<file path="config.mk">
export PLATFORM = asap7
export DESIGN_NAME = tlul_xbar_mxn
export DESIGN_NICKNAME = d
export VERILOG_FILES = /design/src/rtl/tlul_xbar_mxn.sv
export SDC_FILE = /design/constraint.sdc
export NUM_CORES = 1
export LEC_CHECK = 0
export BUFFER_PORTS_ARGS = -buffer_cell BUFx2_ASAP7_75t_R
export CORE_AREA = 1.5 1.5 59.4 59.6
export CORNER = BC
export CTS_CLUSTER_SIZE = 10
export DETAILED_ROUTE_END_ITERATION = 6
export DIE_AREA = 0 0 60.9 61.1
export PLACE_DENSITY_LB_ADDON = 0.3
export SLEW_MARGIN = 10
export SYNTH_ARGS = -nofsm -noshare
export SYNTH_HDL_FRONTEND = slang
export SYNTH_SLANG_ARGS = --single-unit
</file>
<file path="constraint.sdc">
# times in ps, capacitances in fF
create_clock -name clk_i -period 299 [get_ports clk_i]
set_input_delay 44.85 -clock clk_i [delete_from_list [all_inputs] [get_ports clk_i]]
set_output_delay 44.85 -clock clk_i [all_outputs]
set_load 0.5 [all_outputs]
</file>
<file path="src/rtl/tlul_xbar_mxn.sv">
`default_nettype none
// ============================================================================
// Module   : tlul_xbar_mxn (plus package tlul_xbar_pkg)
// Purpose  : M-host by N-device TL-UL crossbar. Each host address is decoded
//            against a base/mask map (lowest device index wins on overlap).
//            Each device has its own arbiter, and each host allows one
//            outstanding request. Unmapped requests go to a per-host error
//            responder.
// Ports    : clk_i   - clock, rising edge
//            rst_ni  - synchronous active-low reset
//            tl_h_i  - host A channel + d_ready      [NumHosts]
//            tl_h_o  - host D channel + a_ready      [NumHosts]
//            tl_d_o  - device A channel + d_ready    [NumDevs]
//            tl_d_i  - device D channel + a_ready    [NumDevs]
// Config   : TLUL_XBAR_RR_ARB_EN - per-device round-robin arbitration
//            (default: fixed priority, lowest host index wins)
// Revision : 1.0 - initial release
// ============================================================================

package tlul_xbar_pkg;
    typedef struct packed {
        logic        a_valid;
        logic [2:0]  a_opcode;
        logic [2:0]  a_param;
        logic [1:0]  a_size;
        logic [7:0]  a_source;
        logic [31:0] a_address;
        logic [3:0]  a_mask;
        logic [31:0] a_data;
        logic        d_ready;
    } tl_h2d_t;

    typedef struct packed {
        logic        d_valid;
        logic [2:0]  d_opcode;
        logic [2:0]  d_param;
        logic [1:0]  d_size;
        logic [7:0]  d_source;
        logic        d_sink;
        logic [31:0] d_data;
        logic        d_error;
        logic        a_ready;
    } tl_d2h_t;

    localparam logic [2:0] c_OP_PUT_FULL    = 3'd0;
    localparam logic [2:0] c_OP_PUT_PARTIAL = 3'd1;
    localparam logic [2:0] c_OP_GET         = 3'd4;
    localparam logic [2:0] c_OP_ACK         = 3'd0;
    localparam logic [2:0] c_OP_ACK_DATA    = 3'd1;
endpackage

module tlul_xbar_mxn
    import tlul_xbar_pkg::*;
#(
    parameter int unsigned NumHosts = 2,
    parameter int unsigned NumDevs  = 11,
    parameter logic [31:0] AddrBase [NumDevs] = '{default: '0},
    parameter logic [31:0] AddrMask [NumDevs] = '{default: '0}
) (
    input  logic    clk_i,
    input  logic    rst_ni,
    input  tl_h2d_t tl_h_i [NumHosts],
    output tl_d2h_t tl_h_o [NumHosts],
    output tl_h2d_t tl_d_o [NumDevs],
    input  tl_d2h_t tl_d_i [NumDevs]
);

    localparam int unsigned HW = (NumHosts > 1) ? $clog2(NumHosts) : 1;
    localparam int unsigned DW = (NumDevs > 1) ? $clog2(NumDevs) : 1;

    localparam logic [0:0] c_H_IDLE = 1'b0;
    localparam logic [0:0] c_H_WAIT = 1'b1;
    localparam logic [0:0] c_D_IDLE = 1'b0;
    localparam logic [0:0] c_D_BUSY = 1'b1;

    logic [0:0]    host_state_q [NumHosts], host_state_d [NumHosts];
    logic          err_valid_q  [NumHosts], err_valid_d  [NumHosts];
    logic [2:0]    err_opcode_q [NumHosts], err_opcode_d [NumHosts];
    logic [1:0]    err_size_q   [NumHosts], err_size_d   [NumHosts];
    logic [7:0]    err_source_q [NumHosts], err_source_d [NumHosts];
    logic [0:0]    dev_state_q  [NumDevs],  dev_state_d  [NumDevs];
    logic [HW-1:0] dev_owner_q  [NumDevs],  dev_owner_d  [NumDevs];
`ifdef TLUL_XBAR_RR_ARB_EN
    logic [HW-1:0] rr_ptr_q     [NumDevs],  rr_ptr_d     [NumDevs];
`endif

    logic          host_hit  [NumHosts];
    logic [DW-1:0] host_dev  [NumHosts];
    logic          host_req  [NumHosts];
    logic          host_a_hs [NumHosts];
    logic          host_d_hs [NumHosts];
    logic          gnt_valid [NumDevs];
    logic [HW-1:0] gnt_idx   [NumDevs];

`ifdef TLUL_XBAR_RR_ARB_EN
    // Host index visited at step `off` of a search that starts at `ptr`.
    function automatic int unsigned rr_idx(input int unsigned ptr, input int unsigned off);
        return (ptr + off >= NumHosts) ? (ptr + off - NumHosts) : (ptr + off);
    endfunction
`endif

    // Decode loop runs downwards so the lowest matching device wins.
    always_comb begin : p_decode
        for (int h = 0; h < int'(NumHosts); h++) begin
            host_hit[h] = 1'b0;
            host_dev[h] = '0;
            for (int d = int'(NumDevs) - 1; d >= 0; d--) begin
                if ((tl_h_i[h].a_address & ~AddrMask[d]) == AddrBase[d]) begin
                    host_hit[h] = 1'b1;
                    host_dev[h] = DW'(d);
                end
            end
            host_req[h] = rst_ni && (host_state_q[h] == c_H_IDLE) &&
                          tl_h_i[h].a_valid && host_hit[h];
        end
    end

    // Grant is only issued by an IDLE device, so a BUSY device never
    // sees a_valid and never accepts a second host.
    always_comb begin : p_arb
        for (int d = 0; d < int'(NumDevs); d++) begin
            gnt_valid[d] = 1'b0;
            gnt_idx[d]   = '0;
            if (dev_state_q[d] == c_D_IDLE) begin
`ifdef TLUL_XBAR_RR_ARB_EN
                for (int i = 0; i < int'(NumHosts); i++) begin
                    if (!gnt_valid[d] &&
                        host_req[rr_idx(32'(rr_ptr_q[d]), 32'(i))] &&
                        (host_dev[rr_idx(32'(rr_ptr_q[d]), 32'(i))] == DW'(d))) begin
                        gnt_valid[d] = 1'b1;
                        gnt_idx[d]   = HW'(rr_idx(32'(rr_ptr_q[d]), 32'(i)));
                    end
                end
`else
                for (int h = int'(NumHosts) - 1; h >= 0; h--) begin
                    if (host_req[h] && (host_dev[h] == DW'(d))) begin
                        gnt_valid[d] = 1'b1;
                        gnt_idx[d]   = HW'(h);
                    end
                end
`endif
            end
        end
    end

    // An IDLE device always accepts D beats so stale responses drain.
    always_comb begin : p_dev_out
        for (int d = 0; d < int'(NumDevs); d++) begin
            tl_d_o[d] = '0;
            if (gnt_valid[d]) begin
                tl_d_o[d] = tl_h_i[gnt_idx[d]];
            end
            tl_d_o[d].d_ready = (dev_state_q[d] == c_D_BUSY) ?
                                tl_h_i[dev_owner_q[d]].d_ready : 1'b1;
        end
    end

    always_comb begin : p_host_out
        for (int h = 0; h < int'(NumHosts); h++) begin
            tl_h_o[h] = '0;
            if (err_valid_q[h]) begin
                tl_h_o[h].d_valid  = 1'b1;
                tl_h_o[h].d_opcode = err_opcode_q[h];
                tl_h_o[h].d_size   = err_size_q[h];
                tl_h_o[h].d_source = err_source_q[h];
                tl_h_o[h].d_error  = 1'b1;
            end else if (host_state_q[h] == c_H_WAIT) begin
                for (int d = 0; d < int'(NumDevs); d++) begin
                    if ((dev_state_q[d] == c_D_BUSY) && (dev_owner_q[d] == HW'(h))) begin
                        tl_h_o[h] = tl_d_i[d];
                    end
                end
            end
            tl_h_o[h].a_ready = 1'b0;
            if (host_state_q[h] == c_H_IDLE) begin
                if (!host_hit[h]) begin
                    tl_h_o[h].a_ready = 1'b1;
                end else if (gnt_valid[host_dev[h]] && (gnt_idx[host_dev[h]] == HW'(h))) begin
                    tl_h_o[h].a_ready = tl_d_i[host_dev[h]].a_ready;
                end
            end
            if (!rst_ni) begin
                tl_h_o[h].d_valid = 1'b0;
                tl_h_o[h].a_ready = 1'b0;
            end
            host_a_hs[h] = tl_h_i[h].a_valid && tl_h_o[h].a_ready;
            host_d_hs[h] = tl_h_o[h].d_valid && tl_h_i[h].d_ready;
        end
    end

    always_comb begin : p_next
        host_state_d = host_state_q;
        err_valid_d  = err_valid_q;
        err_opcode_d = err_opcode_q;
        err_size_d   = err_size_q;
        err_source_d = err_source_q;
        dev_state_d  = dev_state_q;
        dev_owner_d  = dev_owner_q;
`ifdef TLUL_XBAR_RR_ARB_EN
        rr_ptr_d     = rr_ptr_q;
`endif
        for (int h = 0; h < int'(NumHosts); h++) begin
            if ((host_state_q[h] == c_H_IDLE) && host_a_hs[h]) begin
                host_state_d[h] = c_H_WAIT;
            end else if ((host_state_q[h] == c_H_WAIT) && host_d_hs[h]) begin
                host_state_d[h] = c_H_IDLE;
            end
            if (err_valid_q[h] && tl_h_i[h].d_ready) begin
                err_valid_d[h] = 1'b0;
            end
            if (host_a_hs[h] && !host_hit[h]) begin
                err_valid_d[h]  = 1'b1;
                err_opcode_d[h] = (tl_h_i[h].a_opcode == c_OP_GET) ? c_OP_ACK_DATA : c_OP_ACK;
                err_size_d[h]   = tl_h_i[h].a_size;
                err_source_d[h] = tl_h_i[h].a_source;
            end
        end
        // A D handshake in BUSY only returns the device to IDLE; new
        // requests are arbitrated from the following cycle.
        for (int d = 0; d < int'(NumDevs); d++) begin
            if ((dev_state_q[d] == c_D_IDLE) && gnt_valid[d] && tl_d_i[d].a_ready) begin
                dev_state_d[d] = c_D_BUSY;
                dev_owner_d[d] = gnt_idx[d];
`ifdef TLUL_XBAR_RR_ARB_EN
                rr_ptr_d[d] = (gnt_idx[d] == HW'(NumHosts - 1)) ? '0 : gnt_idx[d] + 1'b1;
`endif
            end else if ((dev_state_q[d] == c_D_BUSY) && tl_d_i[d].d_valid &&
                         tl_h_i[dev_owner_q[d]].d_ready) begin
                dev_state_d[d] = c_D_IDLE;
            end
        end
    end

    always_ff @(posedge clk_i) begin
        if (!rst_ni) begin
            for (int h = 0; h < int'(NumHosts); h++) begin
                host_state_q[h] <= c_H_IDLE;
                err_valid_q[h]  <= 1'b0;
                err_opcode_q[h] <= '0;
                err_size_q[h]   <= '0;
                err_source_q[h] <= '0;
            end
            for (int d = 0; d < int'(NumDevs); d++) begin
                dev_state_q[d] <= c_D_IDLE;
                dev_owner_q[d] <= '0;
`ifdef TLUL_XBAR_RR_ARB_EN
                rr_ptr_q[d]    <= '0;
`endif
            end
        end else begin
            host_state_q <= host_state_d;
            err_valid_q  <= err_valid_d;
            err_opcode_q <= err_opcode_d;
            err_size_q   <= err_size_d;
            err_source_q <= err_source_d;
            dev_state_q  <= dev_state_d;
            dev_owner_q  <= dev_owner_d;
`ifdef TLUL_XBAR_RR_ARB_EN
            rr_ptr_q     <= rr_ptr_d;
`endif
        end
    end

endmodule
`default_nettype wire
</file>
==> results of run 1 <==
==> flip-flops by register name, indices dropped and copies added (netlist names) <==
signal        cells
err_opcode_q      2
err_size_q        4
err_source_q     16
dev_state_q       1
dev_owner_q       1
host_state_q      2
err_valid_q       2
==> logic make-up (layout without fill, tap and decap cells) <==
logic type	Yosys count	count (layout)
buffers and inverters	973	482
and+or+nand+nor	143	143
AOI/OAI and AO/OA	136	136
DFF	28	28
other	2	892
==> critical path: cells and delay by family <==
| kind | cells | cell delay, ps |
|---|---|---|
| buffers and inverters | 6 | 91 |
| AOI/OAI and AO/OA | 1 | 15 |
| and+or+nand+nor | 5 | 113 |
==> synth_stat cells, types with 2 or more instances <==
cell      instances
AO21x1           31
AO22x1           64
NOR2x1           14
NAND2x1           6
OA21x2           13
BUFx6f            2
NOR3x1            2
OR5x1             9
AND3x1           79
OA211x2          21
OR4x1            12
DFFHQNx1         28
AOI21x1           5
INVx1            38
OR2x2             2
BUFx2           932
AND2x2           17
==> how the worst max path moves through the flow <==
stage                               start           to  slack, ps  cells past startpoint
after detailed placement       tl_h_i[45]  tl_d_o[888]        -57                     11
after global placement         tl_h_i[45]  tl_d_o[888]        -58                     11
after global routing           tl_h_i[45]  tl_d_o[868]        -47                     11
after floorplan               tl_h_i[125]  tl_d_o[863]         37                      7
final                          tl_h_i[63]  tl_d_o[888]        -26                     12
after CTS                 host_state_q[1]  tl_d_o[937]        -37                      9
==> where the power goes <==
group	internal, µW	total [µW]	switching, µW
Clock	93.7	159	64.9
Sequential	152	156	3.71
Combinational	89.2	238	149
==> layer usage <==
layer / GRT usage, % / vias up / share of wire [%]
M3: 4.36 / 1438 / 40
M7: 0 / - / 0
M5: 1.01 / 4 / 8.1
M6: 0 / 4 / 0
M2: 4.43 / 4288 / 34
M4: 1.82 / 461 / 17
M1: - / 3136 / -
==> repair_timing <==
action                                  CTS  global route
gates resized for setup                  82            10
gates cloned                              5             0
pin swaps                                33             2
endpoints found under the setup margin   56            56
setup buffers                             5             1
==> per-stage QoR <==
stage	instance area (µm²)	setup TNS, ps	worst slack, ps	total power [µW]
2_1_floorplan	146	0	37.1	506
3_3_place_gp	130	-3112	-57.6	378
3_5_place_dp	130	-3154	-57.4	377
4_1_cts	134	-1509	-37.0	543
5_1_grt	134	-2081	-46.7	593
6_report	134	-893	-26.5	552
==> layout make-up <==
type / count / area, µm²
Tie cell: 892 / 39.0
Timing Repair Buffer: 440 / 35.7
Sequential cell: 28 / 8.18
Inverter: 38 / 1.66
Clock inverter: 1 / 0.0729
Fill cell: 11800 / 3210
Multi-Input combinational cell: 279 / 29.9
Tap cell: 644 / 18.8
Clock buffer: 3 / 0.962
==> impl_results.md, run 1 <==
* Compound-cell area share of the yosys netlist at 14.7%
* Placed cells at about 2300
* Slew @ Worst Pin at 118 ps
* Worst r2r src: host_state_q[1]
* Setup violators final at 54
* Row cnt at around 210
* Min cycle time layout at 325 ps
* Die height at ~60 µm
* Synth top area cells: BUFx2 63%, AO22x1 7.8%, DFFHQNx1 7.6%
* Detailed placement HPWL at ~7400 µm
* Syn Inst Count at between 1000 and 1500
* Vias per inst at between 4 and 5
* Clk Latency, worst-skew pair at between 30 and 40 ps
* DR WL M4 at ~1400 µm
* WHS at between 20 and 30 ps
* Vias in the first global route at between 9000 and 10000
* Synth Cell Area at 107 µm²
* Largest family of logic cells by synthesized area: buffers and inverters
* Wl on M2 at ~2700 µm
* Global route overflow at 0
* Iter 0 DRT Violations at between 60 and 70
* Finished Core Util at 4.01%
* Final ANT Viol Nets at 0
* GPL Wtd Cong at 0.550
* Status: finished with violations
* First-pass GRT wire length at 9610 µm
* CP max stage delay at roughly 35 ps
* Synthesized-area fraction occupied by and/or/nand/nor cells at around 12%
* Placeable Area at 3340 µm²
* Max Slew Vio Count at 0
* Max_slew headroom at around 63%
* R2R depth at 8
* Max-cap viol count at 0
* Yosys cell types at 24
* CP max stage cell: OR5x1
* Fin cells at 2325
* Warnings, synthesis at 1
* Worst reg2reg endpoint: err_opcode_q[3]
* Adder-cell share of the synthesized area at 0%
* Fin nets at 2428
* Clock skew at between 3 and 4 ps
* Post-synth top area share at between 60% and 70%
* Initial Utilization at 3.21%
* DR DRC count at 0
* CP arrival at between 200 and 300 ps
* FF+latch count, synth at 28
* Wire per inst at about 3.4 µm
* Worst Path Required at 254 ps
* Crit path kind: primary input to output pin
* Failing checks: negative setup slack
* Slack of the worst reg-to-reg path at 60 ps
* Port Buf Inserts at 383
* Worst path cell trace: BUFx2 -> OR4x1 -> OR5x1 -> BUFx6f -> BUFx6f -> NOR2x2 -> AND5x2 -> BUFx6f -> BUFx12f -> AND2x4 -> OA21x2 -> BUFx3
* Pin count of the biggest net entering global routing at between 40 and 50
* Leading area contributor after synthesis: BUFx2
* TritonCTS clock tree: done
* Layout area overhead at 25.1%
* Synthesized area per cell at around 0.084 µm²
* H-tree depth at 1
* Clock Sinks at 28
* Most frequent CP cell: BUFx6f
* Io pins at about 1800
* Most frequent cells in the layout: 882 x TIELOx1, 353 x BUFx2, 79 x AND3x1, 56 x AO22x1, 53 x BUFx3
* Crit Path Max Fanout at 6
* Most used DFF post-synth: DFFHQNx1
* CTS buffer count at 3
* WHS Endpoint: dev_owner_q[10]
* Max Root-Sink Buffers at 2
* P_leak at 0.0593 µW
* Fin crit share at 109%
* CTS clk-pin slew, worst paths at 18 ps
* M3 Wirelength at between 3000 and 4000 µm
* CP Capture Type: output pin
* Synth async-reset ratio at 0%
* Die X at 60.9 µm
* Power Dens Cells at ~4100 nW/µm²
* Seq/Total Area, Yosys at roughly 7.6%
* Max Fclk at a little over 3000 MHz
* RSZ-0062 raised after global routing: true
* GR Util All Layers at ~2.4%
* Worst Setup Slack, final at -26.5 ps
* Root buf cell: BUFx16f
* Vias at ~9300
* TritonRoute pass-1 iters at 4
* Hold_sp: tl_d_i[520]
* DRT Wirelength at between 7000 and 8000 µm
* Fraction of layout cells with a size suffix above 1 at 30.5%
* Commonest non-fill, non-tap cell in the layout: TIELOx1
* HP Class: primary input to flop
* Hold Crit Depth at 2
* # diodes at 0
* Peak VDD IR at ~0.0025 V
* Hold Violations, Final at 0
* Post-synthesis xor/xnor area fraction at 0%
* Die Area at 3720 µm²
* Hold_buf cts at 0
* Nature of the critical path startpoint: primary input
Power figures use the tool's default switching activity.
==> inputs of run 2 (changes only) <==
==> constraint.sdc (replaced) <==
# times in ps, capacitances in fF
create_clock -name clk_i -period 299 [get_ports clk_i]
set_input_delay 29.9 -clock clk_i [delete_from_list [all_inputs] [get_ports clk_i]]
set_output_delay 29.9 -clock clk_i [all_outputs]
set_load 0.5 [all_outputs]
==> run 2 against run 1 <==
Compared with the run above: sequential cell count did not move; core utilization fell by 0.051 points; combinational power barely moved; fmax rose by 5.1%; global-route usage barely moved; routed wire length fell by 1.2%; the flow still finishes with violations (negative setup slack); final cell count fell by 0.13%.
==> impl_results.md, run 2 (same netlist as run 1, synthesis figures left out) <==
* Status: finished with violations (unchanged)
* Failing checks: negative setup slack (unchanged)
* Worst reg2reg endpoint: err_opcode_q[3] (unchanged)
* First-pass GRT wire length at 9440 µm (was 9610 µm)
* Slack of the worst reg-to-reg path at 62 ps (was 60 ps)
* Max Slew Vio Count at 0 (unchanged)
* Die height at 61.1 µm (unchanged)
* Peak VDD IR at 0.00215 V (was 0.00246 V)
* P_leak at 0.0569 µW (was 0.0593 µW)
* Placeable Area at 3340 µm² (unchanged)
* Biggest register: err_source_q (unchanged)
* GPL Wtd Cong at 0.552 (was 0.550)
* WHS Endpoint: dev_owner_q[10] (unchanged)
* CP max stage delay at 52 ps (was 35 ps)
* Total power at 557 µW (was 552 µW)
* Max-cap viol count at 0 (unchanged)
* Setup violators final at 39 (was 54)
* Delay-heaviest family, CP: simple AND/OR/NAND/NOR gates (unchanged)
* Pin count of the biggest net entering global routing at 41 (unchanged)
* Clk Latency, worst-skew pair at 36 ps (was 35 ps)
* Layout area overhead at 23.5% (was 25.1%)
* Fin nets at 2425 (was 2428)
* Max_slew headroom at 64.2% (was 63.2%)
* Vias in the first global route at 9256 (was 9454)
* WHS at 12.2 ps (was 27.8 ps)
* Clock skew at 3.60 ps (was 3.68 ps)
* Row cnt at 214 (unchanged)
* Root buf cell: BUFx16f (unchanged)
* Die Area at 3720 µm² (unchanged)
* CP arrival at 280 ps (was 281 ps)
* DR DRC count at 0 (unchanged)
* Crit path kind: flop to output pin (was primary input to output pin)
* Fraction of layout cells with a size suffix above 1 at 29.9% (was 30.5%)
* Worst Setup Slack, final at -10.8 ps (was -26.5 ps)
* Min cycle time layout at 310 ps (was 325 ps)
* Iter 0 DRT Violations at 52 (was 65)
* Global route overflow at 0 (unchanged)
* CP Capture Type: output pin (unchanged)
* Final ANT Viol Nets at 0 (unchanged)
* Clock Sinks at 28 (unchanged)
* Worst path bufs/invs at 4 (was 6)
* Biggest regs: err_source_q: 16 flops, err_size_q: 4 flops (unchanged)
* Io pins at 1796 (unchanged)
* Worst path cell trace: NAND3x1 -> BUFx6f -> OR5x1 -> AND5x2 -> BUFx6f -> BUFx4f -> AND2x2 -> OA21x2 -> BUFx2 (was BUFx2 -> OR4x1 -> OR5x1 -> BUFx6f -> BUFx6f -> NOR2x2 -> AND5x2 -> BUFx6f -> BUFx12f -> AND2x4 -> OA21x2 -> BUFx3)
* Most frequent cells in the layout: 882 x TIELOx1, 374 x BUFx2, 79 x AND3x1, 61 x AO22x1, 38 x INVx1 (was 882 x TIELOx1, 353 x BUFx2, 79 x AND3x1, 56 x AO22x1, 53 x BUFx3)
* Fin crit share at 104% (was 109%)
* GR Util All Layers at 2.32% (was 2.35%)
* Worst Path Required at 269 ps (was 254 ps)
* Worst r2r src: host_state_q[1] (unchanged)
* Most frequent CP cell: BUFx6f (unchanged)
* CTS clk-pin slew, worst paths at 20 ps (was 18 ps)
* DRT Wirelength at 7790 µm (was 7880 µm)
* Hold Crit Depth at 2 (unchanged)
* Crit Path Max Fanout at 7 (was 6)
* RSZ-0062 raised after global routing: true (unchanged)
* Power Dens Cells at 4200 nW/µm² (was 4120 nW/µm²)
* Wire per inst at 3.36 µm (was 3.39 µm)
* H-tree depth at 1 (unchanged)
* CTS buffer count at 3 (unchanged)
* R2R depth at 7 (was 8)
* Commonest non-fill, non-tap cell in the layout: TIELOx1 (unchanged)
* Nature of the critical path startpoint: flop (was primary input)
* Hold_sp: tl_d_i[520] (unchanged)
* Finished Core Util at 3.96% (was 4.01%)
* Vias at 9241 (was 9331)
* Initial Utilization at 3.21% (unchanged)
* Vias per inst at 3.98 (was 4.01)
* TritonCTS clock tree: done (unchanged)
* Max reg flops at 16 (unchanged)
* HP Class: primary input to flop (unchanged)
* Max Root-Sink Buffers at 2 (unchanged)
* CP max stage cell: DFFHQNx2 (was OR5x1)
* # diodes at 0 (unchanged)
* Detailed placement HPWL at 7390 µm (was 7370 µm)
* Die X at 60.9 µm (unchanged)
* Slew @ Worst Pin at 114 ps (was 118 ps)
* Port Buf Inserts at 383 (unchanged)
* Hold_buf cts at 0 (unchanged)
* Max Fclk at 3230 MHz (was 3070 MHz)
* TritonRoute pass-1 iters at 4 (unchanged)
* Hold Violations, Final at 0 (unchanged)
run 2: metrics by stage:
stage,setup slack [ps],instance area [µm²],setup TNS [ps],cells
after global placement,-44.2,130,-1807,2312
after detailed placement,-40.6,130,-1652,2312
after CTS,-42.3,132,-1767,2320
after floorplan,67.0,146,0,2172
after global routing,-51.3,133,-2316,2322
final,-10.8,133,-228,2322
run 2: worst max path at each step:
stage	start	to	slack [ps]	cells past startpoint
2_1_floorplan	tl_h_i[125]	tl_d_o[863]	67	7
6_report	host_state_q[1]	tl_d_o[937]	-11	9
3_3_place_gp	tl_h_i[50]	tl_d_o[937]	-44	11
5_1_grt	host_state_q[1]	tl_d_o[937]	-51	9
3_5_place_dp	tl_h_i[50]	tl_d_o[937]	-41	11
4_1_cts	host_state_q[1]	tl_d_o[863]	-42	9
run 2: repair_timing:
item,CTS,global route
setup buffers,3,4
endpoints found under the setup margin,55,55
cloned,1,0
pin swaps,9,13
gates resized for setup,10,29
run 2: where the power goes:
part / total [µW] / leakage, µW / switching [µW] / internal [µW]
registers: 157 / 0.00459 / 4.57 / 152
logic: 236 / 0.0513 / 149 / 87.0
clock network: 164 / 0.00103 / 70.5 / 93.8
total: 557 / 0.0569 / 224 / 333
run 2: layer usage:
layer | wire [µm] | track usage [%]
M3 | 3140 | 4.29
M2 | 2740 | 4.45
M4 | 1260 | 1.69
M5 | 641 | 1.02
M6 | 0 | 0
M7 | 0 | 0
run 2: cell type report:
class                      count  area (µm²)
clock buffer                   3       0.962
clock inverter                 1      0.0729
fill                       11800        3210
inverter                      38        1.66
multi-input combinational    279        29.3
sequential                    28        8.18
tap                          644        18.8
tie                          892        39.0
timing repair buffer         437        34.6
==> inputs of run 3 (changes only) <==
- BUFFER_PORTS_ARGS: -buffer_cell BUFx2_ASAP7_75t_R -> default
- DONT_BUFFER_PORTS: default -> 1
==> run 3 against run 2 <==
Compared with the run above: the flow now finishes without violations; critical path depth decreased by 1; fmax grew 6.8%; clock power about the same.
==> impl_results.md, run 3 (same netlist as run 1, synthesis figures left out) <==
* Biggest register: err_source_q (unchanged)
* Worst Path Required at 269 ps (about the same)
* Die X at 60.9 µm (unchanged)
* Row cnt at 214 (unchanged)
* Sequential Power Share at 33.1% (was 28.1%)
* R2R depth at 6 (was 7)
* Most frequent cells in the layout: 882 x TIELOx1, 76 x AND3x1, 56 x AO22x1, 38 x INVx1, 31 x AO21x1 (was 882 x TIELOx1, 374 x BUFx2, 79 x AND3x1, 61 x AO22x1, 38 x INVx1)
* Total power at 474 µW (was 557 µW)
* Port Buf Inserts at 0 (was 383)
* Biggest regs: err_source_q: 16 flops, err_size_q: 4 flops (unchanged)
* TritonCTS clock tree: done (unchanged)
* Setup violators final at 0 (was 39)
* Comb power frac at 32.0% (was 42.4%)
* Sw frac at 39.6% (was 40.2%)
* CTS buffer count at 3 (unchanged)
* Clk Latency, worst-skew pair at 35 ps (was 36 ps)
* RSZ-0062 raised after global routing: true (unchanged)
* P_leak at 0.0374 µW (was 0.0569 µW)
* Hold Violations, Final at 0 (unchanged)
* Vias at 7706 (was 9241)
* Vias in the first global route at 7746 (was 9256)
* Worst r2r src: host_state_q[0] (was host_state_q[1])
* Die height at 61.1 µm (unchanged)
* CTS clk-pin slew, worst paths at 16 ps (was 20 ps)
* Max Slew Vio Count at 0 (unchanged)
* Vias per inst at 3.94 (was 3.98)
* TritonRoute pass-1 iters at 4 (unchanged)
* Fin nets at 2059 (was 2425)
* TNS Setup at 0 ps (was -228 ps)
* GR Util All Layers at 2.25% (was 2.32%)
* Max Root-Sink Buffers at 2 (unchanged)
* Max-cap viol count at 0 (unchanged)
* Root buf cell: BUFx16f (unchanged)
* Max_slew headroom at 48.2% (was 64.2%)
* WHS Endpoint: err_size_q[1] (was dev_owner_q[10])
* Die Area at 3720 µm² (unchanged)
* GPL Wtd Cong at 0.549 (was 0.552)
* Power Dens Cells at 4450 nW/µm² (was 4200 nW/µm²)
* Hold Crit Depth at 1 (was 2)
* Clock group share of total power at 34.8% (was 29.5%)
* Placeable Area at 3340 µm² (unchanged)
* DRT Wirelength at 7620 µm (was 7790 µm)
* Slack of the worst reg-to-reg path at 67 ps (was 62 ps)
* H-tree depth at 1 (unchanged)
* Global route overflow at 0 (unchanged)
* CP arrival at 260 ps (was 280 ps)
* Fraction of layout cells with a size suffix above 1 at 11.1% (was 29.9%)
* Pin count of the biggest net entering global routing at 41 (unchanged)
* Detailed placement HPWL at 7160 µm (was 7390 µm)
* Slew @ Worst Pin at 166 ps (was 114 ps)
* Reg area at 8.19 µm² (was 8.18 µm²)
* HP Class: primary input to flop (unchanged)
* Clock skew at 2.14 ps (was 3.60 ps)
* Multi-input gate area at 30.2 µm² (was 29.3 µm²)
* Final ANT Viol Nets at 0 (unchanged)
* Peak VDD IR at 0.00282 V (was 0.00215 V)
* Commonest non-fill, non-tap cell in the layout: TIELOx1 (unchanged)
* Initial Utilization at 3.21% (unchanged)
* CP Capture Type: output pin (unchanged)
* Crit path kind: primary input to output pin (was flop to output pin)
* # diodes at 0 (unchanged)
* Nature of the critical path startpoint: primary input (was flop)
* Max reg flops at 16 (unchanged)
* Clock Sinks at 28 (unchanged)
* Internal at 286 µW (was 333 µW)
* Io pins at 1796 (unchanged)
* First-pass GRT wire length at 8950 µm (was 9440 µm)
* Crit Path Max Fanout at 12 (was 7)
* Iter 0 DRT Violations at 110 (was 52)
* DR DRC count at 0 (unchanged)
* Switching Power at 188 µW (was 224 µW)
* Min cycle time layout at 290 ps (was 310 ps)
* Layout area overhead at -0.801% (was 23.5%)
* # fillers at 11500 (was 11800)
* Max Fclk at 3450 MHz (was 3230 MHz)
* Hold_sp: tl_h_i[78] (was tl_d_i[520])
* Worst reg2reg endpoint: err_opcode_q[0] (was err_opcode_q[3])
* Wire per inst at 3.89 µm (was 3.36 µm)
* Status: completed (was finished with violations)
* Fin crit share at 97.0% (was 104%)
[run 3: changes by cell type in the layout (fill, tap and decap cells not counted), moves of 2 or more]
cell / change
AND3x2: +2
AO22x1: -5
AND3x1: -3
AND2x2: -8
AND2x4: +8
BUFx2: -352
BUFx3: -9
AO22x2: +5
BUFx4f: -5
[run 3: power by group through the flow]
stage               sequential [µW]  clock [µW]  combinational (µW)
floorplan                       160           0                 346
global placement                162           0                 122
detailed placement              162           0                 122
CTS                             157         175                 133
global route                    157         181                 176
finish                          157         165                 152
[run 3: worst max-delay path by stage]
| stage | slack [ps] | startpoint | to |
|---|---|---|---|
| 2_1_floorplan | 67 | tl_h_i[125] | tl_d_o[863] |
| 3_3_place_gp | -43 | rst_ni | tl_d_o[892] |
| 3_5_place_dp | -40 | rst_ni | tl_d_o[892] |
| 4_1_cts | -7 | rst_ni | tl_d_o[933] |
| 5_1_grt | -34 | rst_ni | tl_h_o[0] |
| 6_report | 9 | tl_h_i[50] | tl_h_o[0] |
[run 3: what timing repair did]
action	CTS	global route
gates cloned	2	1
pin swaps	20	17
endpoints found under the hold margin	23	0
setup buffers	3	2
resized for setup	28	17
hold buffers	22	0
setup endpoints to repair	55	55
[run 3: worst max-delay path, cell delays in order]
cell and delay (ps):
OR4x1 30, BUFx6f 14, OR5x1 36, BUFx6f 15, OR4x2 36, BUFx3 18, BUFx3 20, OA211x2 35
[run 3: final cells by class]
| cell class | count | share of cell area [%] |
|---|---|---|
| Tie cell | 892 | 36.6 |
| Timing Repair Buffer | 71 | 7.18 |
| Sequential cell | 28 | 7.70 |
| Clock buffer | 3 | 0.904 |
| Multi-Input combinational cell | 279 | 28.3 |
| Clock inverter | 1 | 0.0685 |
| Inverter | 38 | 1.56 |
| Tap cell | 644 | 17.6 |
[run 3: routing by layer]
metal	wire, µm	global-route usage, %	up-vias
M7	0	0	-
M6	0	0	0
M5	658	1.05	2
M4	1490	2.06	472
M3	3090	4.20	1453
M2	2380	3.84	3382
M1	-	-	2397
[run 3: stage by stage]
| step | worst slack (ps) | instance area, µm² | hold slack [ps] | std cells | util [%] |
|---|---|---|---|---|---|
| after floorplan | 67.0 | 146 | 32.5 | 2172 | - |
| after global placement | -43.3 | 102 | 34.2 | 1924 | 3.04 |
| after detailed placement | -40.0 | 102 | 34.2 | 1924 | 3.04 |
| after CTS | -7.49 | 106 | 0.355 | 1953 | 3.17 |
| after global routing | -33.7 | 106 | 2.59 | 1956 | 3.18 |
| final | 9.06 | 106 | 6.29 | 1956 | 3.18 |
